### config.mk
export PLATFORM = ihp-sg13g2
export DESIGN_NAME = bus_sequencer_flat
export DESIGN_NICKNAME = d
export VERILOG_FILES = /design/src/rtl/bus_sequencer_if.sv /design/src/rtl/bus_sequencer.sv /design/src/flat_wrapper.sv
export SDC_FILE = /design/constraint.sdc
export NUM_CORES = 1
export LEC_CHECK = 0
export BUFFER_PORTS_ARGS = -buffer_cell sg13g2_buf_2
export CAP_MARGIN = 30
export CORE_ASPECT_RATIO = 0.7
export CORE_MARGIN = 35
export CORE_UTILIZATION = 30
export DETAILED_ROUTE_END_ITERATION = 10
export PLACE_DENSITY = 0.58
export SYNTH_ARGS = -nofsm -noshare
export SYNTH_HDL_FRONTEND = slang
export SYNTH_SLANG_ARGS = --single-unit
### constraint.sdc
create_clock -name i_clk -period 1.93 [get_ports i_clk]
set_input_delay 0.386 -clock i_clk [delete_from_list [all_inputs] [get_ports i_clk]]
set_output_delay 0.386 -clock i_clk [all_outputs]
set_load 0.05 [all_outputs]
### src/rtl/bus_sequencer_if.sv
// rtl/bus_sequencer_if.sv - requester handshakes and register-bus control for bus_sequencer
interface bus_sequencer_if #(
   parameter int SEL_W = 4
) ();
   logic                    req0_valid;
   logic [SEL_W-1:0]        req0_src;
   logic [SEL_W-1:0]        req0_dst;
   logic                    req0_ready;
   logic                    req1_valid;
   logic [SEL_W-1:0]        req1_src;
   logic [SEL_W-1:0]        req1_dst;
   logic                    req1_ready;
   logic [SEL_W-1:0]        bus_sel;
   logic [(1<<SEL_W)-1:0]   load_en;
   logic                    done;
   logic                    done_id;
   logic                    err;

   modport master (
      output req0_valid, req0_src, req0_dst, req1_valid, req1_src, req1_dst,
      input  req0_ready, req1_ready, bus_sel, load_en, done, done_id, err
   );

   modport slave (
      input  req0_valid, req0_src, req0_dst, req1_valid, req1_src, req1_dst,
      output req0_ready, req1_ready, bus_sel, load_en, done, done_id, err
   );
endinterface

### src/rtl/bus_sequencer.sv
// rtl/bus_sequencer.sv - two-requester register transfer sequencer
// Arbitrates, drives the bus select, waits SETTLE_CYC cycles, then strobes one destination load.
module bus_sequencer #(
   parameter int SEL_W      = 4,
   parameter int SETTLE_CYC = 1
) (
   input  logic            i_clk,
   input  logic            i_rst,
   bus_sequencer_if.slave  io_bus
);
   localparam int NDST = 1 << SEL_W;

   typedef enum logic [1:0] {IDLE, SETTLE, LOAD, REJECT} state_t;

   state_t              r_state;
   state_t              w_next;
   logic [3:0]          r_cnt;
   logic                r_prio1;
   logic [SEL_W-1:0]    r_bus_sel;
   logic [SEL_W-1:0]    r_dst;
   logic                r_id;
   logic [NDST-1:0]     r_load_en;
   logic                r_done;
   logic                r_err;
   logic                r_done_id;

   logic                w_idle;
   logic                w_gnt0;
   logic                w_gnt1;
   logic                w_acc;
   logic                w_legal;
   logic [SEL_W-1:0]    w_src;
   logic [SEL_W-1:0]    w_dst;

   function automatic logic f_legal(input logic [SEL_W-1:0] c);
      int unsigned v;
      v = 32'(c);
      return (v < 8) || (v == 9) || (v == 10);
   endfunction

   // r_prio1 set means req0 won the last handshake, so req1 wins a tie
   assign w_idle  = (r_state == IDLE) && !i_rst;
   assign w_gnt0  = w_idle && io_bus.req0_valid && (!io_bus.req1_valid || !r_prio1);
   assign w_gnt1  = w_idle && io_bus.req1_valid && (!io_bus.req0_valid || r_prio1);
   assign w_acc   = w_gnt0 || w_gnt1;
   assign w_src   = w_gnt1 ? io_bus.req1_src : io_bus.req0_src;
   assign w_dst   = w_gnt1 ? io_bus.req1_dst : io_bus.req0_dst;
   assign w_legal = f_legal(w_src) && f_legal(w_dst);

   always_ff @(posedge i_clk) begin
      if (i_rst) begin
         r_state <= IDLE;
      end else begin
         r_state <= w_next;
      end
   end

   always_comb begin
      w_next = r_state;
      case (r_state)
         IDLE:    if (w_acc) w_next = w_legal ? SETTLE : REJECT;
         SETTLE:  if (r_cnt == 4'd0) w_next = LOAD;
         LOAD:    w_next = IDLE;
         REJECT:  w_next = IDLE;
         default: w_next = IDLE;
      endcase
   end

   always_ff @(posedge i_clk) begin
      if (i_rst) begin
         r_cnt     <= 4'd0;
         r_prio1   <= 1'b0;
         r_bus_sel <= '0;
         r_dst     <= '0;
         r_id      <= 1'b0;
         r_load_en <= '0;
         r_done    <= 1'b0;
         r_err     <= 1'b0;
         r_done_id <= 1'b0;
      end else begin
         r_load_en <= '0;
         r_done    <= 1'b0;
         r_err     <= 1'b0;
         if (w_acc) begin
            r_prio1 <= w_gnt0;
            r_id    <= w_gnt1;
            r_dst   <= w_dst;
            r_cnt   <= 4'(SETTLE_CYC - 1);
            if (w_legal) begin
               r_bus_sel <= w_src;
            end else begin
               r_err     <= 1'b1;
               r_done_id <= w_gnt1;
            end
         end else if (r_state == SETTLE) begin
            if (r_cnt == 4'd0) begin
               r_load_en <= NDST'(1) << r_dst;
               r_done    <= 1'b1;
               r_done_id <= r_id;
            end else begin
               r_cnt <= r_cnt - 4'd1;
            end
         end
      end
   end

   assign io_bus.req0_ready = w_gnt0;
   assign io_bus.req1_ready = w_gnt1;
   assign io_bus.bus_sel    = r_bus_sel;
   assign io_bus.load_en    = r_load_en;
   assign io_bus.done       = r_done;
   assign io_bus.done_id    = r_done_id;
   assign io_bus.err        = r_err;
endmodule

### src/flat_wrapper.sv
// flat-port wrapper written by rule: the top's interface ports become plain ports
module bus_sequencer_flat 
#(
   parameter int SEL_W      = 4,
   parameter int SETTLE_CYC = 1
)
  (i_clk, i_rst, io_bus_req0_valid, io_bus_req0_src, io_bus_req0_dst, io_bus_req1_valid, io_bus_req1_src, io_bus_req1_dst, io_bus_req0_ready, io_bus_req1_ready, io_bus_bus_sel, io_bus_load_en, io_bus_done, io_bus_done_id, io_bus_err);
  bus_sequencer_if #(.SEL_W(SEL_W)) io_bus_i ();
  input  logic i_clk;
  input  logic i_rst;
  input wire logic [$bits(io_bus_i.req0_valid)-1:0] io_bus_req0_valid;
  input wire logic [$bits(io_bus_i.req0_src)-1:0] io_bus_req0_src;
  input wire logic [$bits(io_bus_i.req0_dst)-1:0] io_bus_req0_dst;
  input wire logic [$bits(io_bus_i.req1_valid)-1:0] io_bus_req1_valid;
  input wire logic [$bits(io_bus_i.req1_src)-1:0] io_bus_req1_src;
  input wire logic [$bits(io_bus_i.req1_dst)-1:0] io_bus_req1_dst;
  output wire logic [$bits(io_bus_i.req0_ready)-1:0] io_bus_req0_ready;
  output wire logic [$bits(io_bus_i.req1_ready)-1:0] io_bus_req1_ready;
  output wire logic [$bits(io_bus_i.bus_sel)-1:0] io_bus_bus_sel;
  output wire logic [$bits(io_bus_i.load_en)-1:0] io_bus_load_en;
  output wire logic [$bits(io_bus_i.done)-1:0] io_bus_done;
  output wire logic [$bits(io_bus_i.done_id)-1:0] io_bus_done_id;
  output wire logic [$bits(io_bus_i.err)-1:0] io_bus_err;
  assign io_bus_i.req0_valid = io_bus_req0_valid;
  assign io_bus_i.req0_src = io_bus_req0_src;
  assign io_bus_i.req0_dst = io_bus_req0_dst;
  assign io_bus_i.req1_valid = io_bus_req1_valid;
  assign io_bus_i.req1_src = io_bus_req1_src;
  assign io_bus_i.req1_dst = io_bus_req1_dst;
  assign io_bus_req0_ready = io_bus_i.req0_ready;
  assign io_bus_req1_ready = io_bus_i.req1_ready;
  assign io_bus_bus_sel = io_bus_i.bus_sel;
  assign io_bus_load_en = io_bus_i.load_en;
  assign io_bus_done = io_bus_i.done;
  assign io_bus_done_id = io_bus_i.done_id;
  assign io_bus_err = io_bus_i.err;
  bus_sequencer #(.SEL_W(SEL_W), .SETTLE_CYC(SETTLE_CYC)) u_core (.i_clk(i_clk), .i_rst(i_rst), .io_bus(io_bus_i));
endmodule
# [Word-level counts from Yosys, hierarchy flattened]
# Cells that the tools add are included.
[totals] register_bits=35 elab_cells=69
[classes] add_sub_neg=1 n_lt_le_gt_ge=2 n_eq_ne=10 shift=1 n_mux=12 n_bitwise=3 reduce_logical=30
[ops] cell="4-bit == test, second input constant" count=4
[ops] cell="1-bit by 4-bit left shift with 16-bit output, first input constant" count=1
[ops] cell="4-bit < comparator, second input constant" count=2
[ops] cell="4-bit 2-to-1 mux" count=2
[ops] cell="1-bit logical OR" count=7
[ops] cell="1-bit logical AND" count=6
[ops] cell="1-bit 2-to-1 mux" count=6
[ops] cell="2-bit 2-to-1 mux" count=3
[ops] cell="2-bit one-hot mux with 3 select lines" count=1
[ops] cell="2-bit AND reduction" count=3
[ops] cell="2-bit OR reduction" count=3
[ops] cell="2-bit == test, second input constant" count=2
[ops] cell="1-bit logical NOT" count=4
[ops] cell="4-bit logical NOT" count=1
[ops] cell="2-bit by 1-bit != test with 1-bit output, second input constant" count=2
[ops] cell="2-bit nonzero test" count=2
[ops] cell="4-bit OR reduction" count=1
[ops] cell="4-bit by 1-bit subtractor with 4-bit output, second input constant" count=1
[ops] cell="1-bit NOT" count=3
[ops] cell="3-bit AND reduction" count=1
[ops] cell="3-bit OR reduction" count=1
[ops] cell="2-bit by 1-bit == test with 1-bit output, second input constant" count=1
[ops] cell="2-bit logical NOT" count=1
[ops] cell="2-bit != test, second input constant" count=1

# [Longest topological paths before layout]
# Gate-level depths: netlist of the first run.
[depth] depth_word=12 depth_mapped=7

# [Least setup slack after synthesis of the first run]
# Ideal clock, no wire load.
[synth_path] path_kind="input-to-reg" from="input port i_rst" to="register u_core.r_bus_sel[1], in the netlist u_core.io_bus.bus_sel[1]" setup_ns=0.122 arrival_time_ns=1.125 t_required_ns=1.808 setup_slack_ns=0.683 cell_stages=7 path_cell_list="nor3_2 nand3_1 buf_4 inv_8 nand3_1 o21ai_1 mux2_1"
[synth_via] elab_chain_len=10
[synth_lines] element="start, declared" line="flat_wrapper.sv:10" text="input logic i_rst;"
[synth_lines] element="1-bit logical NOT (*)" line="bus_sequencer.sv:42" text="assign w_idle = (r_state == IDLE) && !i_rst;"
[synth_lines] element="1-bit logical AND (*)" line="bus_sequencer.sv:42"
[synth_lines] element="1-bit logical AND (*) (2 in series)" line="bus_sequencer.sv:44" text="assign w_gnt1 = w_idle && io_bus.req1_valid && (!io_bus.req0_valid || r_prio1);"
[synth_lines] element="named net io_bus_req1_ready" line="flat_wrapper.sv:18" text="output wire logic [$bits(io_bus_i.req1_ready)-1:0] io_bus_req1_ready;"
[synth_lines] element="4-bit 2-to-1 mux, on equally long branches" line="bus_sequencer.sv:46, bus_sequencer.sv:47"
[synth_lines] element="4-bit < comparator / 4-bit == test (equally long branches)" line="bus_sequencer.sv:38" text="return (v < 8) || (v == 9) || (v == 10);"
[synth_lines] element="1-bit logical OR (2 in series)" line="bus_sequencer.sv:38"
[synth_lines] element="1-bit logical AND" line="bus_sequencer.sv:48" text="assign w_legal = f_legal(w_src) && f_legal(w_dst);"
[synth_lines] element="2-bit AND reduction (no source line)"
[synth_lines] element="end signal, assigned" line="bus_sequencer.sv:90" text="r_bus_sel <= w_src;"
[synth_lines] element="end, declared" line="bus_sequencer.sv:19" text="logic [SEL_W-1:0] r_bus_sel;"
# The timed path passes the listed nets; every way through them passes the cells marked *.
# A chain may end at the register's enable or synchronous reset.

# [Worst setup path in the final report of the first run]
[layout_path] from="register u_core.r_state[1]" to="output port io_bus_req1_ready"
[layout_via] elab_chain_len=4
[layout_lines] element="start, declared" line="bus_sequencer.sv:15" text="state_t r_state;"
[layout_lines] element="start signal, assigned" line="bus_sequencer.sv:54" text="r_state <= w_next;"
[layout_lines] element="2-bit logical NOT" line="bus_sequencer.sv:42"
[layout_lines] element="1-bit logical AND" line="bus_sequencer.sv:42"
[layout_lines] element="1-bit logical AND (2 in series)" line="bus_sequencer.sv:44"
[layout_lines] element="end, declared" line="flat_wrapper.sv:18"
# Every way passes these cells.

==> qor.csv, run 1 <==
stage,metric,value,unit
power,Int Power,1280,µW
cells_and_area,area grow syn2layout,27.3,%
die,initial core utilization,31.3,%
sta,Max Slew Vio Count,0,
yosys,Netlist cell types,27,
cts,clock latency at the later pin of the worst-skew pair,0.23,ns
status,status,"complete, no violations",
cts,Worst-path clk slew,0.04,ns
power,Net Sw Power,287,µW
cts,CTS tree,built,
cts,"Hold-fix buffers, CTS",0,
yosys,Syn Area/Cell,19.1,µm²
run,max_cap viols,0,
cts,CTS root buffer,buf_4,
placement,pre-CTS setup slack,0.441,ns
power,Max VDD drop,2430,µV
routing,ANT nets after route,0,
routing,wire length on Metal2,2850,µm
sta,Slew @ Worst Pin,0.356,ns
cells_and_area,nets,263,
global_route,initial antenna violation count,0,
cells_and_area,FILL cells,602,
sta,Fin Clk Skew,0.00348,ns
global_route,global-route wire length before repair,9040,µm
yosys,area of the mapped netlist,0.00292,mm²
die,tap cell count,0,
placement,placed cells,232,
sta,Tcrit/Tclk final,77.8,%
sta,TNS Setup,0,ns
cells_and_area,final core utilization,39.8,%
routing,via/cell ratio,4.96,
routing,DRC violations left,0,
power,combinational fraction of design power,10.9,%
sta,Highest Clock Rate,666,MHz
setup_path,required time of the critical path,1.54,ns
global_route,gr ovfl total,0,
die,io pins,45,
sta,final setup margin,0.429,ns
sta,Slew HR,85.8,%
cts,CTS Buf Count,9,
die,Core Footprint,0.00934,mm²
cells_and_area,sequential standard cell area,0.00171,mm²
cts,clk sinks,35,
placement,Detailed Place HPWL,5120,µm
routing,wire length on Metal3,3310,µm
setup_path,Critical-path top delay cell,nand3_1,
cts,Post-CTS Setup Inserts,0,
cells_and_area,layout cell share with drive strength beyond 1,24.0,%
setup_path,critical path class,reg -> out,
cts,htree depth,3,
yosys,#FFs+latches synth,35,
setup_path,"delay-heaviest family, CP",simple AND/OR/NAND/NOR gates,
placement,Port Buffers,44,
cells_and_area,multi-input logic area,0.00112,mm²
setup_path,Buf/Inv on CP,2,
sta,RSZ-0062 raised after global routing,no,
power,Sw Ratio,18.3,%
die,row count,21,
yosys,Synth warnings,1,
yosys,"Seq/Total Area, Yosys",58.7,%
routing,total number of vias,1220,
setup_path,top fanout value on the critical path,8,
die,Die H,153,µm
setup_path,CP Capture Type,output pin,
setup_path,CP Launch Type,flop,
routing,first drt pass iteration count,4,
power,Clk pwr share,22.3,%
routing,wire length per cell,25.1,µm
die,die footprint,0.0287,mm²
routing,drt total wl,6160,µm
sta,minimum clock period,1.50,ns
setup_path,worst path cell trace,nor3_2 > nand3_1 > inv_8 > buf_2,
power,leakage,0.365,µW
cells_and_area,antenna cell count,0,
yosys,Synth Instances,153,
power,"Power, Total",1560,µW
global_route,gr usage total,2.94,%
global_route,pin count of the biggest net entering global routing,9,
placement,RD Place Congestion,0.538,
power,sequential group share of total power,66.8,%
routing,DR WL Metal4,7,µm
setup_path,Worst path max stage delay,0.29,ns
cells_and_area,"non-filler cells, final",246,
routing,Starting DRT DRC Count,22,
cts,Clock Tree Buf Depth,2,
global_route,vias in the first global route,1349,
setup_path,Critical Path AT,1.11,ns
sta,pins over their fanout limit,0,
sta,Final Hold Fails,0,
die,Die Wd,188,µm
sta,number of setup violations in the final report,0,
power,PwrDens,421,mW/mm²
cts,post-CTS sizing,0,
min_path,Hold Path Class,reg -> reg,
==> cells by family (layout without fill, tap and decap cells) <==
| kind of cell | count (synthesis) | count (layout) | synth area share [%] |
|---|---|---|---|
| AND/OR/NAND/NOR | 72 | 72 | 22.2 |
| multiplexers | 12 | 12 | 7.45 |
| XOR/XNOR | 4 | 4 | 1.99 |
| buffers and inverters | 9 | 68 | 2.86 |
| AO/OA/AOI/OAI | 20 | 20 | 6.58 |
| other | 1 | 35 | 0.248 |
| flip-flops | 35 | 35 | 58.7 |
==> worst paths after layout <==
path,start,end,slack (ns),cells past startpoint
hold / removal,u_core.r_cnt[3]$_SDFFE_PP0P_,u_core.r_cnt[3]$_SDFFE_PP0P_,0.31,2
setup reg to reg,u_core.r_state[1]$_SDFFE_PP0P_,u_core.io_bus.bus_sel[0]$_SDFFE_PP0P_,0.64,6
hold reg to reg,u_core.r_cnt[3]$_SDFFE_PP0P_,u_core.r_cnt[3]$_SDFFE_PP0P_,0.31,2
setup / recovery,u_core.r_state[1]$_SDFFE_PP0P_,io_bus_req1_ready,0.43,4
==> sequential cells by signal, summed over array words and instances (netlist names) <==
register               cells
u_core.io_bus.load_en     16
u_core.io_bus.bus_sel      4
u_core.r_cnt               4
u_core.r_dst               4
u_core.r_state             2
u_core.io_bus.done         1
u_core.io_bus.done_id      1
u_core.io_bus.err          1
u_core.r_id                1
u_core.r_prio1             1
==> metal layers <==
layer   GRT usage (%)  share of wire (%)  up-vias
Metal1              -                  -      692
Metal2           6.00                 46      523
Metal3           5.75                 54        5
Metal4              0               0.11        0
Metal5              0                  0        -
==> cells in the mapped netlist, drive strengths merged <==
| cell | number | share of area (%) |
|---|---|---|
| nand3 | 4 | 1.2 |
| nand3b | 1 | 0.43 |
| o21ai | 8 | 2.5 |
| a21o | 1 | 0.43 |
| a221oi | 1 | 0.50 |
| inv | 5 | 1.4 |
| mux2 | 12 | 7.4 |
| or2 | 2 | 0.62 |
| nor4 | 3 | 1.1 |
| xnor2 | 4 | 2.0 |
| nor3 | 8 | 3.2 |
| a21oi | 9 | 2.8 |
| or4 | 1 | 0.50 |
| nor2 | 16 | 4.0 |
| or3 | 1 | 0.43 |
| nor2b | 15 | 4.8 |
| nand2 | 13 | 3.2 |
| tiehi | 1 | 0.25 |
| buf | 4 | 1.5 |
| a22oi | 1 | 0.37 |
| dfrbpq | 35 | 59 |
| nand2b | 8 | 2.7 |
==> metrics by stage <==
stage / instance area, µm² / hold slack, ns
2_1_floorplan: 3170 / 0.278
3_3_place_gp: 3560 / 0.297
3_5_place_dp: 3560 / 0.300
4_1_cts: 3720 / 0.313
5_1_grt: 3720 / 0.327
6_report: 3720 / 0.310
==> placed cells by master, fill, tap and decap left out, types with 7 or more instances in the layout <==
| cell | count |
|---|---|
| nor2b_1 | 14 |
| nand2_1 | 13 |
| nand2b_1 | 7 |
| nor2_1 | 16 |
| tiehi | 35 |
| buf_4 | 9 |
| dfrbpq_1 | 35 |
| a21oi_1 | 9 |
| inv_1 | 9 |
| o21ai_1 | 8 |
| mux2_1 | 12 |
| buf_2 | 44 |
==> power groups by stage <==
stage          Sequential [µW]  Clock (µW)  Combinational (µW)
5_1_grt                   1050         391                 187
3_3_place_gp              1060           0                 172
6_report                  1050         349                 170
3_5_place_dp              1060           0                 171
2_1_floorplan             1080           0                 100
4_1_cts                   1050         363                 172
==> layout make-up <==
class | instances | area share (%)
clock buffer | 9 | 3.51
clock inverter | 5 | 0.732
inverter | 5 | 1.07
multi-input combinational | 108 | 30.0
sequential | 35 | 46.1
tie | 35 | 6.83
timing repair buffer | 49 | 11.7
==> worst min-delay path: stages, from the launching register on <==
cell and delay, ns:
dfrbpq_1 0.20, inv_1 0.04, nor4_1 0.04
(Power assumes the default switching activity.)
==> run 2: changes to the inputs <==
--- a/config.mk
+++ b/config.mk
@@ -5,6 +5,7 @@
 export SDC_FILE = /design/constraint.sdc
 export NUM_CORES = 1
 export LEC_CHECK = 0
+export ABC_AREA = 1
 export BUFFER_PORTS_ARGS = -buffer_cell sg13g2_buf_2
 export CAP_MARGIN = 30
 export CORE_ASPECT_RATIO = 0.7
==> constraint.sdc (replaced) <==
create_clock -name i_clk -period 1.6 [get_ports i_clk]
set_input_delay 0.32 -clock i_clk [delete_from_list [all_inputs] [get_ports i_clk]]
set_output_delay 0.32 -clock i_clk [all_outputs]
set_load 0.05 [all_outputs]
==> qor.csv, run 2 <==
stage,metric,value,unit,change
sta,Tcrit/Tclk final,86.2,%,
setup_path,FF-to-FF Start,u_core.r_state[1]$_SDFFE_PP0P_,,
yosys,biggest area consumer among synthesized cells,dfrbpq_1,,
sta,Slew @ Worst Pin,0.202,ns,-0.154 ns
routing,wire length on Metal2,3300,µm,+16%
setup_path,top fanout value on the critical path,8,,unchanged
setup_path,Worst path max stage delay,0.19,ns,-0.10 ns
yosys,Synth top area share,58.6,%,-0.11 points
sta,final setup margin,0.221,ns,-0.209 ns
yosys,Synth Instances,177,,+16%
cts,Post-CTS Setup Inserts,0,,unchanged
placement,pre-CTS setup slack,0.0476,ns,-0.393 ns
routing,via/cell ratio,4.86,,-2.0%
yosys,Post-synth top cells,"nand2_1, dfrbpq_1, inv_1, nor4_1, nor2_1",,
routing,wire length per cell,22.5,µm,-10%
setup_path,Critical Path AT,1.06,ns,-0.05 ns
routing,first drt pass iteration count,4,,unchanged
setup_path,CP Launch Type,flop,,
cts,post-CTS sizing,0,,unchanged
die,Die H,153,µm,about the same
routing,drt total wl,6230,µm,+1.0%
setup_path,"delay-heaviest family, CP",buffers and inverters,,
min_path,HP Start,i_rst,,
cts,"Hold-fix buffers, CTS",0,,unchanged
cells_and_area,"Design Area, Final",0.00378,mm²,+1.8%
yosys,area of the mapped netlist,0.00293,mm²,+0.19%
sta,TNS Setup,0,ns,unchanged
global_route,vias in the first global route,1467,,+8.7%
yosys,Post-synth top flop,dfrbpq_1,,
global_route,pin count of the biggest net entering global routing,9,,unchanged
sta,pins over their fanout limit,0,,unchanged
min_path,Hold Path Class,in -> reg,,
cts,clk sinks,35,,unchanged
sta,Slew HR,91.9,%,+6.1 points
sta,Fin Clk Skew,0.00605,ns,+0.00256 ns
die,initial core utilization,31.4,%,+0.058 points
power,PwrDens,522,mW/mm²,+24%
cts,Clock Tree Buf Depth,2,,unchanged
routing,DRC violations left,0,,unchanged
power,Clk pwr share,21.2,%,-1.1 points
power,Max VDD drop,7470,µV,+210%
yosys,Syn Area/Cell,16.5,µm²,-13%
cells_and_area,most frequent cells in the layout,"buf_2, nand2_1, dfrbpq_1, tiehi, inv_1",,
run,max_cap viols,0,,unchanged
setup_path,critical path class,reg -> out,,
cts,CTS Buf Count,9,,unchanged
placement,Placed Area,0.00363,mm²,+1.8%
global_route,initial antenna violation count,0,,unchanged
cells_and_area,antenna cell count,0,,unchanged
routing,DR WL Metal4,28,µm,+300%
yosys,"count leader, synth",nand2_1,,
cells_and_area,nets,294,,+12%
routing,ANT nets after route,0,,unchanged
power,"Power, Total",1970,µW,+26%
setup_path,R2R setup slack,0.27,ns,-0.37 ns
min_path,Hold Path End,u_core.r_state[1]$_SDFFE_PP0P_,,
cts,CTS root buffer,buf_4,,
cells_and_area,layout cell share with drive strength beyond 1,23.1,%,-0.88 points
sta,Final Hold Fails,0,,unchanged
sta,Fin Hold WS,0.263,ns,-0.0476 ns
placement,Port Buffers,44,,unchanged
yosys,#FFs+latches synth,35,,unchanged
placement,RD Place Congestion,0.501,,-6.9%
sta,Max Slew Vio Count,0,,unchanged
setup_path,Buf/Inv on CP,3,,+1
cts,htree depth,3,,unchanged
global_route,gr ovfl total,0,,unchanged
power,Sw Ratio,21.0,%,+2.7 points
cells_and_area,area grow syn2layout,29.2,%,
routing,total number of vias,1346,,+10%
yosys,Synth warnings,1,,unchanged
setup_path,worst path cell trace,nor3_2 > buf_1 > nand2_1 > inv_1 > buf_2,,
cells_and_area,number of flip-flops in the largest register,16,,unchanged
power,Net Sw Power,415,µW,+45%
setup_path,worst reg2reg path endpoint,u_core.io_bus.bus_sel[1]$_SDFFE_PP0P_,,
sta,minimum clock period,1.38,ns,
min_path,Worst Hold Depth,2,,unchanged
sta,Highest Clock Rate,725,MHz,
die,tap cell count,0,,unchanged
yosys,Netlist cell types,23,,-15%
placement,Detailed Place HPWL,5240,µm,+2.3%
power,sequential group share of total power,64.6,%,-2.2 points
power,Int Power,1560,µW,+22%
die,Die Wd,188,µm,about the same
cts,Worst-path clk slew,0.04,ns,about the same
cells_and_area,"most common cell after layout, fill and taps aside",buf_2,,
global_route,global-route wire length before repair,9600,µm,+6.2%
status,status,"complete, no violations",,
sta,RSZ-0062 raised after global routing,no,,
yosys,"Seq/Total Area, Yosys",58.6,%,-0.11 points
die,io pins,45,,unchanged
routing,Top Layer Used,Metal4,,
power,leakage,0.360,µW,-1.4%
die,die footprint,0.0287,mm²,+0.11%
sta,number of setup violations in the final report,0,,unchanged
setup_path,Worst R2R Path Depth,12,,+6
cts,clock latency at the later pin of the worst-skew pair,0.22,ns,about the same
routing,wire length on Metal3,2890,µm,-13%
routing,Starting DRT DRC Count,60,,+170%
cts,CTS tree,built,,
power,combinational fraction of design power,14.2,%,+3.3 points
setup_path,CP Capture Type,output pin,,
yosys,synth top area cells,"dfrbpq_1, nand2_1, nor4_1, inv_1, nor2_1",,
setup_path,required time of the critical path,1.28,ns,-0.26 ns
die,row count,21,,unchanged
global_route,gr usage total,3.03,%,+0.096 points
setup_path,Critical-path top delay cell,dfrbpq_1,,
die,Core Footprint,0.00934,mm²,unchanged
-- run 2: how the worst max path moves through the flow --
stage	startpoint	cells past startpoint	slack, ns	end
after floorplan	i_rst	9	0.001	u_core.io_bus.bus_sel[2]$_SDFFE_PP0P_
after global placement	i_rst	11	0.05	u_core.io_bus.bus_sel[1]$_SDFFE_PP0P_
after detailed placement	i_rst	11	0.05	u_core.io_bus.bus_sel[0]$_SDFFE_PP0P_
after CTS	u_core.r_state[1]$_SDFFE_PP0P_	5	0.18	io_bus_req0_ready
after global routing	u_core.r_prio1$_SDFFE_PP0P_	14	0.09	u_core.io_bus.bus_sel[2]$_SDFFE_PP0P_
final	u_core.r_state[1]$_SDFFE_PP0P_	5	0.22	io_bus_req0_ready
-- run 2: power by group through the flow --
stage / clock [µW] / combinational (µW) / sequential (µW)
after CTS: 438 / 284 / 1280
after global routing: 469 / 316 / 1280
after detailed placement: 0 / 284 / 1290
after global placement: 0 / 280 / 1290
after floorplan: 0 / 157 / 1320
final: 418 / 280 / 1280
-- run 2: kinds of logic after synthesis --
logic type / after synthesis / synth area share, %
AND/OR/NAND/NOR: 98 / 29.6
flip-flops: 35 / 58.6
buffers and inverters: 26 / 5.45
AO/OA/AOI/OAI: 15 / 4.89
multiplexers: 2 / 1.30
other: 1 / 0.248
-- run 2: layer usage --
layer | track usage [%] | up-vias
Metal5 | 0 | -
Metal4 | 0 | 0
Metal3 | 5.29 | 4
Metal2 | 7.02 | 567
Metal1 | - | 775
-- run 2: final cells by class --
type | count | area [µm²]
tie | 35 | 254
clock buffer | 9 | 131
sequential | 35 | 1710
clock inverter | 5 | 27.2
fill | 598 | 5550
inverter | 21 | 116
multi-input combinational | 115 | 1050
timing repair buffer | 57 | 495
-- run 2: metrics by stage --
| stage | std cells | utilization, % |
|---|---|---|
| 6_report | 277 | 40.5 |
| 5_1_grt | 277 | 40.5 |
| 4_1_cts | 277 | 40.5 |
| 3_5_place_dp | 263 | 38.9 |
| 3_3_place_gp | 263 | 38.9 |
| 2_1_floorplan | 211 | - |
